### src/rtl/spi_tx_pkg.sv
// Shared types and helpers for the SPI transmit serializer.
package spi_tx_pkg;

    typedef enum logic [1:0] {
        IDLE  = 2'd0,
        SHIFT = 2'd1,
        GAP   = 2'd2
    } state_t;

    localparam logic IDLE_LEVEL_DEFAULT = 1'b1;

    // Bits needed to hold a count of 0..n.
    function automatic int unsigned cnt_w(input int unsigned n);
        return $clog2(n + 1);
    endfunction

endpackage

### src/rtl/spi_tx_serializer.sv
// Parallel-to-serial SPI transmitter with valid/ready load, bit-order select and inter-word gap.
// Build option: define SPI_TX_PARITY_EN to append an even-parity bit to every frame.
module spi_tx_serializer
    import spi_tx_pkg::*;
#(
    parameter int unsigned DATA_W     = 16,
    parameter bit          MSB_FIRST  = 1'b1,
    parameter logic        IDLE_LEVEL = IDLE_LEVEL_DEFAULT,
    parameter int unsigned GAP_CYCLES = 0
) (
    input  logic              spi_sck,
    input  logic              rst_n,
    input  logic [DATA_W-1:0] tx_data,
    input  logic              tx_valid,
    output logic              tx_ready,
    output logic              Filter_Output,
    output logic              frame_active,
    output logic              frame_sync,
    output logic              underrun
);

    localparam int unsigned CNT_W = cnt_w(DATA_W);
`ifdef SPI_TX_PARITY_EN
    localparam int unsigned LAST_IDX = DATA_W;
`else
    localparam int unsigned LAST_IDX = DATA_W - 1;
`endif
    localparam logic [CNT_W-1:0] LAST_BIT = CNT_W'(LAST_IDX);
    // The IDLE cycle that accepts the next word is the final gap cycle, so GAP holds GAP_CYCLES-1.
    localparam logic [7:0] GAP_LAST = 8'((GAP_CYCLES > 1) ? (GAP_CYCLES - 2) : 0);
    localparam bit STREAMING = (GAP_CYCLES == 0);
    localparam bit USE_GAP   = (GAP_CYCLES > 1);

    state_t            state_q, state_d;
    logic [DATA_W-1:0] shift_reg, shift_d;
    logic [CNT_W-1:0]  bit_cnt, cnt_d;
    logic [7:0]        gap_cnt, gap_d;
    logic              accept;
    logic              out_bit;
    logic              fo_d, fa_d, fs_d, rdy_d, ur_d;
`ifdef SPI_TX_PARITY_EN
    logic              parity_q, parity_d;
`endif

    // Next-state and next-output computation.
    always_comb begin
        state_d = state_q;
        shift_d = shift_reg;
        cnt_d   = bit_cnt;
        gap_d   = gap_cnt;
        ur_d    = 1'b0;
`ifdef SPI_TX_PARITY_EN
        parity_d = parity_q;
`endif
        accept  = tx_valid && tx_ready;

        case (state_q)
            IDLE: begin
                if (accept) begin
                    state_d = SHIFT;
                    shift_d = tx_data;
                    cnt_d   = '0;
                end
            end
            SHIFT: begin
                if (bit_cnt == LAST_BIT) begin
                    if (accept) begin
                        shift_d = tx_data;
                        cnt_d   = '0;
                    end else if (USE_GAP) begin
                        state_d = GAP;
                        gap_d   = '0;
                    end else begin
                        state_d = IDLE;
                        ur_d    = STREAMING;
                    end
                end else begin
                    shift_d = MSB_FIRST ? (shift_reg << 1) : (shift_reg >> 1);
                    cnt_d   = bit_cnt + CNT_W'(1);
                end
            end
            GAP: begin
                if (gap_cnt == GAP_LAST) begin
                    state_d = IDLE;
                end else begin
                    gap_d = gap_cnt + 8'd1;
                end
            end
            default: state_d = IDLE;
        endcase

`ifdef SPI_TX_PARITY_EN
        if (accept) begin
            parity_d = ^tx_data;
        end
`endif

        out_bit = MSB_FIRST ? shift_d[DATA_W-1] : shift_d[0];
`ifdef SPI_TX_PARITY_EN
        if (cnt_d == CNT_W'(DATA_W)) begin
            out_bit = parity_d;
        end
`endif
        fo_d  = (state_d == SHIFT) ? out_bit : IDLE_LEVEL;
        fa_d  = (state_d == SHIFT);
        fs_d  = (state_d == SHIFT) && (cnt_d == '0);
        rdy_d = (state_d == IDLE) ||
                ((state_d == SHIFT) && (cnt_d == LAST_BIT) && STREAMING);
    end

    always_ff @(posedge spi_sck or negedge rst_n) begin
        if (!rst_n) begin
            state_q       <= IDLE;
            shift_reg     <= '0;
            bit_cnt       <= '0;
            gap_cnt       <= '0;
            Filter_Output <= IDLE_LEVEL;
            tx_ready      <= 1'b1;
            frame_active  <= 1'b0;
            frame_sync    <= 1'b0;
            underrun      <= 1'b0;
        end else begin
            state_q       <= state_d;
            shift_reg     <= shift_d;
            bit_cnt       <= cnt_d;
            gap_cnt       <= gap_d;
            Filter_Output <= fo_d;
            tx_ready      <= rdy_d;
            frame_active  <= fa_d;
            frame_sync    <= fs_d;
            underrun      <= ur_d;
        end
    end

`ifdef SPI_TX_PARITY_EN
    always_ff @(posedge spi_sck or negedge rst_n) begin
        if (!rst_n) begin
            parity_q <= 1'b0;
        end else begin
            parity_q <= parity_d;
        end
    end
`endif

endmodule

### config.mk
export PLATFORM = ihp-sg13g2
export DESIGN_NAME = spi_tx_serializer
export DESIGN_NICKNAME = d
export VERILOG_FILES = /design/src/rtl/spi_tx_pkg.sv /design/src/rtl/spi_tx_serializer.sv
export SDC_FILE = /design/constraint.sdc
export NUM_CORES = 1
export LEC_CHECK = 0
export BUFFER_PORTS_ARGS = -buffer_cell sg13g2_buf_2
export CAP_MARGIN = 10
export CELL_PAD_IN_SITES_DETAIL_PLACEMENT = 1
export CELL_PAD_IN_SITES_GLOBAL_PLACEMENT = 2
export CORE_UTILIZATION = 35
export DETAILED_ROUTE_END_ITERATION = 12
export PLACE_DENSITY = 0.76
export SLEW_MARGIN = 5
export SYNTH_ARGS = -nofsm -noshare
export SYNTH_HDL_FRONTEND = slang
export SYNTH_SLANG_ARGS = --single-unit
### constraint.sdc
create_clock -name spi_sck -period 1.1 [get_ports spi_sck]
set_input_delay 0.055 -clock spi_sck [delete_from_list [all_inputs] [get_ports spi_sck]]
set_output_delay 0.055 -clock spi_sck [all_outputs]
set_load 0.05 [all_outputs]
# == Word-level counts from Yosys, hierarchy flattened ==
# Index checks and enable logic that the tools add are counted.
# word_totals
out_inout_bits,5
ff_bits,36
input_bits,19
elab_cells,43
# classes
n_reduce_logical,10
n_mux,15
bitwise_logic,1
n_eq_ne,5
addsub,2
# op_table
operator,n
16-bit 2-to-1 mux,2
16-bit case mux with 2 select lines,1
"5-bit by 4-bit equality test with 1-bit output, second input constant",2
5-bit 2-to-1 mux,2
5-bit case mux with 2 select lines,1
"8-bit by 1-bit adder with 8-bit output, second input constant",1
8-bit zero test,1
2-bit 2-to-1 mux,4
2-bit case mux with 3 select lines,1
"5-bit by 1-bit adder with 5-bit output, second input constant",1
5-bit zero test,1
"2-bit by 1-bit equality test with 1-bit output, second input constant",2
2-bit zero test,2
1-bit 2-to-1 mux,4
1-bit logical AND,3
"2-bit equality test, second input constant",1
2-bit AND reduction,1
2-bit nonzero test,1
1-bit logical OR,1
1-bit inverter,1

# == Logic depth before layout (Yosys ltp) ==
# Gate-level depths: netlist (run 1).
# depth
depth_word,7
mapped_depth,9
mapped_depth_nobuf,5

# == Worst setup path before layout (run 1) ==
# OpenSTA, ideal clock, no wires.
# synth_path
kind,register to register
startpoint,register frame_active (netlist name)
endpoint,register shift_reg[10]
setup_ns,0.122
path_stages_with_launch,8
synth_period_minus_slack_ns,1.153
n_path_buf,2
arrival_ns,1.032
t_required_ns,0.978
path_slack_ns,-0.053
path_cell_list,dfrbpq_1 > inv_1 > a21o_2 > and3_1 > buf_8 > buf_16 > a22oi_1 > o21ai_1
# synth_lines
element,line,rtl
end signal: assignment,spi_tx_serializer.sv:124,shift_reg <= shift_d;
end: declaration,spi_tx_serializer.sv:35,"logic [DATA_W-1:0] shift_reg, shift_d;"

# == Worst setup path after layout (run 1) ==
# layout_path
startpoint,register bit_cnt[1]
endpoint,register tx_ready
# layout_between
elab_chain_cells,6
elab_cells_between_ends,12
classes_between,add/sub (1); eq/ne (3); mux (5); reduce/logical (3)
# layout_rtl
element,line,rtl
start: declaration,spi_tx_serializer.sv:36,"logic [CNT_W-1:0] bit_cnt, cnt_d;"
start signal: assignment,spi_tx_serializer.sv:125,bit_cnt <= cnt_d;
"5-bit by 1-bit adder with 5-bit output, or another cell as far along",spi_tx_serializer.sv:79,cnt_d = bit_cnt + CNT_W'(1);
5-bit 2-to-1 mux,spi_tx_serializer.sv:66,if (bit_cnt == LAST_BIT) begin
5-bit case mux with 2 select lines (*),spi_tx_serializer.sv:57,case (state_q)
via cnt_d[1],spi_tx_serializer.sv:36,
5-bit by 4-bit equality test with 1-bit output (*),spi_tx_serializer.sv:108,((state_d == SHIFT) && (cnt_d == LAST_BIT) && STREAMING);
1-bit logical AND (*),spi_tx_serializer.sv:108,
1-bit logical OR (*),spi_tx_serializer.sv:107,rdy_d = (state_d == IDLE) ||
end signal: assignment,spi_tx_serializer.sv:128,tx_ready <= rdy_d;
end: declaration,spi_tx_serializer.sv:15,"output logic tx_ready,"
# Mark *: on every way through the listed nets, which the timed path passes. The rest lies on a longest branch.
# A chain may end at the register's enable or synchronous reset.

==> results of run 1 <==
final cells by class:
type / count / area share [%]
repair buffers: 51 / 12.5
multi-input cells: 111 / 31.9
clock buffers: 10 / 3.90
flip-flops and latches: 34 / 47.2
clock inverters: 6 / 0.923
inverters: 23 / 3.69
power by group:
group	switching, W	internal, W
logic	0.000822	0.000522
clock network	0.000311	0.000326
registers	0.000103	0.00215
layer usage:
metal / vias to the layer above / track usage [%] / part of all wire, % / wire length (um)
Metal3: 12 / 7.97 / 40 / 2460
Metal5: - / 0 / 0 / 0
Metal2: 641 / 14.7 / 58 / 3530
Metal4: 0 / 0 / 1.7 / 101
Metal1: 749 / - / - / -
placed cells by master, fill, tap and decap left out, drive strengths merged:
cell type,count
buf,61
dfrbpq,34
inv,29
o21ai,23
a22oi,18
nand2,12
nor2b,9
nand3,8
a21oi,7
xnor2,5
nor3,4
xor2,4
and3,4
nor2,3
a21o,3
nor4,2
nand4,2
nand3b,2
nand2b,2
and2,1
a221oi,1
and4,1
cell families after synthesis:
kind of cell | count (synthesis) | share of synthesized area [%]
DFF | 34 | 53.2
buffers and inverters | 33 | 11.0
AOI/OAI and AO/OA | 52 | 16.7
and+or+nand+nor | 50 | 15.0
xor gates and xnor gates | 9 | 4.17
per-stage QoR:
step / hold slack [ns] / area [um2] / setup slack (ns) / std cells / TNS (ns)
finish: 0.0117 / 3540 / 0.0650 / 235 / 0
floorplan: 0.152 / 3130 / 0.00544 / 178 / 0
global placement: 0.243 / 3330 / 0.0237 / 217 / 0
global route: 0.00843 / 3540 / -0.0313 / 235 / -0.0458
CTS: 0.00553 / 3510 / 0.0128 / 233 / 0
detailed placement: 0.248 / 3330 / -0.00135 / 217 / -0.00135
final timing paths:
check / from / end / slack (ns) / cells past startpoint
hold / removal: tx_data[0] / shift_reg[0] / 0.01 / 3
hold reg to reg: gap_cnt[2] / gap_cnt[2] / 0.30 / 1
setup reg to reg: bit_cnt[1] / tx_ready / 0.07 / 6
setup / recovery: bit_cnt[1] / tx_ready / 0.07 / 6
min in group asynchronous: rst_n / shift_reg[8] / 0.06 / 1
max in group asynchronous: rst_n / Filter_Output / 0.72 / 2
worst max-delay path, cell delays in order (launching register included):
cell and delay [ns]:
dfrbpq_1 0.18, buf_1 0.14, nor2b_1 0.10, a22oi_1 0.12, nand3_1 0.14, and3_1 0.12
a22oi_1 0.09
what timing repair did:
| item | 4_1_cts | 5_1_grt |
|---|---|---|
| hold buffers | 0 | 0 |
| setup endpoints to repair | 4 | 14 |
| pin swaps | 0 | 4 |
| resized for setup | 2 | 6 |
| setup buffers | 0 | 2 |
==> impl_metrics.json, run 1 <==
{
  "status": "finished clean",
  "setup.worst_path.start_class": "flop",
  "port_buffers": 23,
  "die_h_um": 130,
  "drv_fanout": 0,
  "fillers": 607,
  "viasPerCell": 5.97,
  "power_w": 0.00424,
  "fin_skew_ns": 0.00603,
  "drive_above_1_share_pct": 20.4,
  "drc_errors": 0,
  "synthTopCellsByArea": "dfrbpq_1 (53%), o21ai_1 (6.7%), a22oi_1 (6.2%), buf_8 (4.5%), inv_1 (3.8%)",
  "root_buffer": "buf_4",
  "coreArea_um2": 8530,
  "maxSlewViolCount": 0,
  "required_ns": 1.19,
  "rows": 24,
  "multi_input_area_um2": 1130,
  "synth_top_area_share_pct": 53.2,
  "ys_warn_count": 1,
  "crit_path_end_kind": "flop",
  "worstMarginPinSlew_ns": 0.244,
  "wl_mm": 6.09,
  "ys.flop_type": "dfrbpq_1",
  "io-pin-count": 24,
  "die_w_um": 130,
  "dieArea_um2": 16800,
  "setup_viol": 0,
  "crit_type": "reg2reg",
  "maxCapViolCount": 0,
  "antenna_found_initial": 0,
  "yosysTopAreaCell": "dfrbpq_1",
  "synthesis.nets": 197,
  "crit_fanout": 8,
  "grt_max_degree": 9,
  "hold_class": "in2reg",
  "synth.most_common_cell": "dfrbpq_1",
  "yosys_register_bits": 34,
  "grt_overflow": 0,
  "grt_pass1_wl_mm": 9.74,
  "synth_common_cells": "dfrbpq_1 (34), o21ai_1 (23), inv_1 (22)",
  "gp_congestion": 0.481,
  "period_minus_slack_ns": 1.03,
  "max_freq_mhz": 966,
  "dp_hpwl_mm": 4.54,
  "leakage_nw": 306,
  "slew_headroom_pct": 90.3,
  "hold_violations": 0,
  "yosysSeqAreaShare_pct": 53.2,
  "cts_buffers": 9,
  "vias": 1402,
  "htree_levels": 3,
  "clock_sinks": 34,
  "pwr_density_cell_nw_per_um2": 1200,
  "largest_reg_flops": 15,
  "track_usage_pct": 5.47,
  "rsz0062_at_grt": "true",
  "dr.first_iter.drc_count": 39,
  "wl_per_cell_um": 25.9,
  "cts.path.max_buffers": 2,
  "n_antenna_cell": 0,
  "initial_core_util_pct": 36.7,
  "vdd_ir_drop_max_mv": 9.35,
  "synthCells": 178,
  "grt_pass1_vias": 1531,
  "yosysUniqueCellTypes": 28,
  "taps": 0,
  "utilization_pct": 41.5,
  "clk_latency_ns": 0.23,
  "netlist_area_um2": 3130,
  "clk_pin_slew_ns": 0.04,
  "first_pass_iters": 4,
  "ant_nets": 0,
  "synth_area_per_cell_um2": 17.6,
  "timing.final.crit_share_pct": 94.1,
  "area_delta_synth_final_pct": 13.0,
  "critical_path_arrival_ns": 1.12,
  "seq_area_um2": 1670,
  "cts_tree": "built",
  "fin_nets": 249
}
Power figures use the tool's default switching activity.
==> run 2: changes to the inputs <==
--- a/config.mk
+++ b/config.mk
@@ -5,11 +5,13 @@
 export SDC_FILE = /design/constraint.sdc
 export NUM_CORES = 1
 export LEC_CHECK = 0
+export ABC_AREA = 1
 export BUFFER_PORTS_ARGS = -buffer_cell sg13g2_buf_2
 export CAP_MARGIN = 10
 export CELL_PAD_IN_SITES_DETAIL_PLACEMENT = 1
 export CELL_PAD_IN_SITES_GLOBAL_PLACEMENT = 2
-export CORE_UTILIZATION = 35
+export CORE_MARGIN = 22
+export CORE_UTILIZATION = 34
 export DETAILED_ROUTE_END_ITERATION = 12
 export PLACE_DENSITY = 0.76
 export SLEW_MARGIN = 5
==> impl_metrics.json, run 2 <==
{
  "yosysUniqueCellTypes": 24,
  "worstMarginPinSlew_ns": 0.234,
  "synthSimpleGateAreaFrac_pct": 22.0,
  "clk_latency_ns": 0.22,
  "status": "finished clean",
  "rows": 24,
  "grt_overflow": 0,
  "viasPerCell": 5.94,
  "largest_reg_flops": 16,
  "track_usage_pct": 4.29,
  "timing.final.crit_share_pct": 95.9,
  "maxCapViolCount": 0,
  "die_w_um": 138,
  "io-pin-count": 24,
  "drv_fanout": 0,
  "synthCells": 179,
  "slowest_delay_ns": 0.21,
  "whs_ns": 0.0112,
  "synth_common_cells": "dfrbpq_1 (35), nand2_1 (33), o21ai_1 (16)",
  "antenna_found_initial": 0,
  "die_h_um": 138,
  "grt_pass1_wl_mm": 9.08,
  "hold_class": "in2reg",
  "pwr_density_cell_nw_per_um2": 1160,
  "netlist_area_um2": 3000,
  "leakage_nw": 299,
  "cts_tree": "built",
  "vdd_ir_drop_max_mv": 8.59,
  "coreArea_um2": 8490,
  "n_antenna_cell": 0,
  "period_minus_slack_ns": 1.06,
  "grt_max_degree": 9,
  "taps": 0,
  "initial_core_util_pct": 35.4,
  "synth-compound-area-share_pct": 12.7,
  "first_pass_iters": 4,
  "synthesis.nets": 198,
  "path_buf_inv": 2,
  "synth.most_common_cell": "dfrbpq_1",
  "yosysTopAreaCell": "dfrbpq_1",
  "synth_comb_area_leader": "simple AND/OR/NAND/NOR gates",
  "port_buffers": 23,
  "maxSlewViolCount": 0,
  "gp_congestion": 0.505,
  "power_w": 0.00421,
  "vias": 1420,
  "fillers": 606,
  "yosys_register_bits": 35,
  "ys.flop_type": "dfrbpq_1",
  "synth.area.mux_share_pct": 0,
  "max_freq_mhz": 948,
  "rsz0062_at_grt": "true",
  "layout_common_cells": "dfrbpq_1 (32), nand2_1 (30), buf_2 (27), inv_1 (18), buf_1 (17)",
  "htree_levels": 3,
  "clk_pin_slew_ns": 0.04,
  "synth_top_area_share_pct": 57.1,
  "final_common_cell": "dfrbpq_1",
  "cpMaxStageDelayCell": "dfrbpq_1",
  "fin_nets": 253,
  "dieArea_um2": 19000,
  "synth_xor_area_share_pct": 2.42,
  "fin_skew_ns": 0.00490,
  "crit_chain": "nand2_2 > nor3_2 > nor2_2 > buf_2 > inv_1 > nor2b_1 > nor4_2",
  "hold_violations": 0,
  "slew_headroom_pct": 90.7,
  "setup_viol": 0,
  "dp_hpwl_mm": 4.52,
  "required_ns": 1.17,
  "clock_sinks": 35,
  "yosysSeqAreaShare_pct": 57.1,
  "crit_family": "simple AND/OR/NAND/NOR gates",
  "critical_path_arrival_ns": 1.13,
  "crit_fanout": 4,
  "wl_mm": 5.95,
  "synth_area_per_cell_um2": 16.8,
  "ys_warn_count": 1,
  "synthTopCellsByArea": "dfrbpq_1 (57%), nand2_1 (8.0%), o21ai_1 (4.8%), a22oi_1 (4.7%), a21oi_1 (2.7%)",
  "root_buffer": "buf_4",
  "area_delta_synth_final_pct": 20.7,
  "cts.path.max_buffers": 2,
  "drive_above_1_share_pct": 27.2,
  "grt_pass1_vias": 1523,
  "crit_type": "reg2reg",
  "ant_nets": 0,
  "cts_buffers": 9,
  "finalSetupTns_ns": 0,
  "drc_errors": 0,
  "crit_path_end_kind": "flop",
  "dr.first_iter.drc_count": 63,
  "wl_per_cell_um": 24.9,
  "setup.worst_path.start_class": "flop"
}
==> run 2: worst register-to-register path: cells and delay by family (launching register included) <==
family	cells	stage delay [ns]
simple gates	5	0.54
flops	1	0.21
buf+inv	2	0.15
==> run 2: layer usage <==
layer	vias to the layer above	wire [um]	track usage, %
Metal1	742	-	-
Metal4	0	26	0
Metal3	11	2560	6.76
Metal2	667	3360	10.9
Metal5	-	0	0
==> run 2: layout make-up <==
type	instances	area (um2)	share of cell area, %
sequential	35	1720	47.4
multi-input combinational	120	1150	31.7
timing repair buffer	49	472	13.0
clock buffer	11	145	4.00
inverter	19	114	3.15
clock inverter	5	27.2	0.750
==> run 2: stage by stage <==
stage          util [%]  cell area, um2  worst slack [ns]  cells
4_1_cts            41.3            3510            0.0411    232
3_3_place_gp       38.9            3300            0.0747    214
5_1_grt            42.7            3630           -0.0290    239
2_1_floorplan         -            3010            0.0883    179
6_report           42.7            3630            0.0447    239
3_5_place_dp       38.9            3300            0.0544    214
==> run 2: repair_timing <==
action / in CTS / in global routing
hold endpoints to repair: 2 / 2
gates resized for setup: 0 / 14
hold buffers: 2 / 2
setup buffers: 0 / 5
setup endpoints to repair: 0 / 20
==> run 2: cell families (layout without fill, tap and decap cells) <==
| family | after synthesis | count (layout) |
|---|---|---|
| AO/OA/AOI/OAI | 39 | 39 |
| XOR/XNOR | 5 | 5 |
| buffers and inverters | 24 | 84 |
| AND/OR/NAND/NOR | 76 | 76 |
| flip-flops | 35 | 35 |
==> run 2: final timing paths <==
path	startpoint	to	slack (ns)	depth (start not counted)
max in group asynchronous	rst_n	shift_reg[5]	0.75	2
setup / recovery	bit_cnt[0]	Filter_Output	0.04	7
hold reg to reg	gap_cnt[7]	gap_cnt[7]	0.29	1
setup reg to reg	bit_cnt[0]	Filter_Output	0.04	7
min in group asynchronous	rst_n	shift_reg[9]	0.05	1
hold / removal	tx_data[2]	shift_reg[2]	0.01	3
==> run 2: power by group <==
group / switching (W) / internal (W)
sequential: 0.000121 / 0.00219
clock: 0.000317 / 0.000334
combinational: 0.000773 / 0.000474
==> run 3: changes to the inputs <==
--- a/config.mk
+++ b/config.mk
@@ -5,15 +5,15 @@
 export SDC_FILE = /design/constraint.sdc
 export NUM_CORES = 1
 export LEC_CHECK = 0
-export ABC_AREA = 1
+export ABC_AREA = 0
 export BUFFER_PORTS_ARGS = -buffer_cell sg13g2_buf_2
 export CAP_MARGIN = 10
 export CELL_PAD_IN_SITES_DETAIL_PLACEMENT = 1
-export CELL_PAD_IN_SITES_GLOBAL_PLACEMENT = 2
+export CELL_PAD_IN_SITES_GLOBAL_PLACEMENT = 1
 export CORE_MARGIN = 22
-export CORE_UTILIZATION = 34
+export CORE_UTILIZATION = 41
 export DETAILED_ROUTE_END_ITERATION = 12
-export PLACE_DENSITY = 0.76
+export PLACE_DENSITY = 0.75
 export SLEW_MARGIN = 5
 export SYNTH_ARGS = -nofsm -noshare
 export SYNTH_HDL_FRONTEND = slang
==> impl_metrics.json, run 3 (synthesis gave the netlist of run 1 again) <==
{
  "pwr_density_cell_nw_per_um2": 1190,
  "clock_sinks": 34,
  "route.metal4.wl_um": 83,
  "grt_pass1_wl_mm": 9.80,
  "pre_cts_ws_ns": -0.0222,
  "maxSlewViolCount": 0,
  "grt_overflow": 0,
  "viasPerCell": 5.88,
  "htree_levels": 3,
  "vdd_ir_drop_max_mv": 7.38,
  "grt_max_degree": 9,
  "finalSetupTns_ns": 0,
  "final_common_cell": "dfrbpq_1",
  "leakage_nw": 224,
  "wl_per_cell_um": 25.7,
  "setup.worst_path.start_class": "flop",
  "clk_latency_ns": 0.22,
  "root_buffer": "buf_4",
  "gp_congestion": 0.479,
  "crit_fanout": 4,
  "clk_pin_slew_ns": 0.04,
  "fin_nets": 248,
  "crit_path_end_kind": "flop",
  "coreArea_um2": 7220,
  "ant_nets": 0,
  "die_w_um": 131,
  "setup_viol": 0,
  "cts_tree": "built",
  "track_usage_pct": 5.12,
  "status": "finished clean",
  "rows": 22,
  "crit_type": "reg2reg",
  "drive_above_1_share_pct": 19.2,
  "combPwrFrac_pct": 31.5,
  "io-pin-count": 24,
  "initial_core_util_pct": 43.3,
  "vias": 1377,
  "antenna_found_initial": 0,
  "port_buffers": 23,
  "largest_reg_flops": 15,
  "dp_hpwl_mm": 4.59,
  "worstMarginPinSlew_ns": 0.227,
  "timing.final.crit_share_pct": 93.7,
  "dr.first_iter.drc_count": 71,
  "hold_violations": 0,
  "die_h_um": 131,
  "grt_pass1_vias": 1547,
  "pwr-share-seq_pct": 53.5,
  "cts.path.max_buffers": 2,
  "required_ns": 1.19,
  "n_antenna_cell": 0,
  "slew_headroom_pct": 90.9,
  "dieArea_um2": 17300,
  "critical_path_arrival_ns": 1.13,
  "drt-metal2-wl_mm": 3.53,
  "max_freq_mhz": 970,
  "hold_class": "in2reg",
  "layout_common_cells": "dfrbpq_1 (33), inv_1 (28), buf_2 (26), o21ai_1 (23), buf_1 (23)",
  "area_delta_synth_final_pct": 12.7,
  "taps": 0,
  "routed.top_layer": "Metal4",
  "p_int_w": 0.00300,
  "fillers": 511,
  "netSwitchingPower_w": 0.00121,
  "wl_metal3_mm": 2.39,
  "maxCapViolCount": 0,
  "fin_ws_ns": 0.0696,
  "whs_ns": 0.0348,
  "p_sw_share_pct": 28.7,
  "cts_buffers": 9,
  "drc_errors": 0,
  "period_minus_slack_ns": 1.03,
  "fin_skew_ns": 0.00682,
  "drv_fanout": 0,
  "first_pass_iters": 4,
  "clkPwrFrac_pct": 15.0,
  "wl_mm": 6.00
}
run 3: cell types whose count changed in the layout (fill, tap and decap cells not counted), moves of 6 or more:
cell / previous run / this run
nand2_1: 30 / 12
inv_1: 18 / 28
nand2_2: 6 / 0
buf_1: 17 / 23
o21ai_1: 16 / 23
run 3: final timing paths:
check | startpoint | end | slack [ns] | depth (start not counted)
max in group asynchronous | rst_n | bit_cnt[1] | 0.74 | 2
worst min register to register | shift_reg[1] | shift_reg[1] | 0.31 | 2
worst max-delay path | state_q[1] | gap_cnt[7] | 0.07 | 5
worst min-delay path | tx_data[0] | shift_reg[0] | 0.03 | 3
min in group asynchronous | rst_n | gap_cnt[6] | 0.06 | 1
worst max register to register | state_q[1] | gap_cnt[7] | 0.07 | 5
run 3: worst max-delay path, cell delays in order, from the launching register on:
cell and delay, ns:
dfrbpq_1 0.21, nor2b_2 0.13, and4_1 0.16, and3_1 0.17
nand3_1 0.12, xnor2_1 0.12
run 3: area by class of cell:
type	count	area, um2	share of cell area, %
multi-input cells	111	1130	32.1
inverters	23	127	3.60
flip-flops and latches	34	1670	47.2
repair buffers	50	434	12.3
clock buffers	10	138	3.91
clock inverters	6	32.7	0.925
run 3: power by group through the flow:
stage / combinational [W] / clock (W) / sequential (W)
after floorplan: 0.00103 / 0 / 0.00232
after detailed placement: 0.00127 / 0 / 0.00228
final: 0.00133 / 0.000632 / 0.00225
after global placement: 0.00120 / 0 / 0.00227
after CTS: 0.00128 / 0.000658 / 0.00226
after global routing: 0.00149 / 0.000716 / 0.00227
run 3: routing by layer:
metal | GRT usage [%] | up-vias
Metal5 | 0 | -
Metal4 | 0.107 | 0
Metal3 | 7.59 | 14
Metal2 | 13.5 | 618
Metal1 | - | 745
run 3: stage by stage:
step | utilization, % | instance area (um2) | cells | power, W
finish | 48.9 | 3530 | 234 | 0.00421
global route | 48.9 | 3530 | 234 | 0.00448
detailed placement | 45.8 | 3310 | 215 | 0.00355
global placement | 45.8 | 3310 | 215 | 0.00347
CTS | 48.3 | 3490 | 232 | 0.00419
floorplan | - | 3130 | 178 | 0.00335
run 3: what timing repair did:
item / CTS / global route
setup endpoints to repair: 8 / 14
hold buffers: 0 / 0
gates resized for setup: 1 / 5
hold endpoints to repair: 0 / 0
setup buffers: 1 / 2
pin swaps: 1 / 0
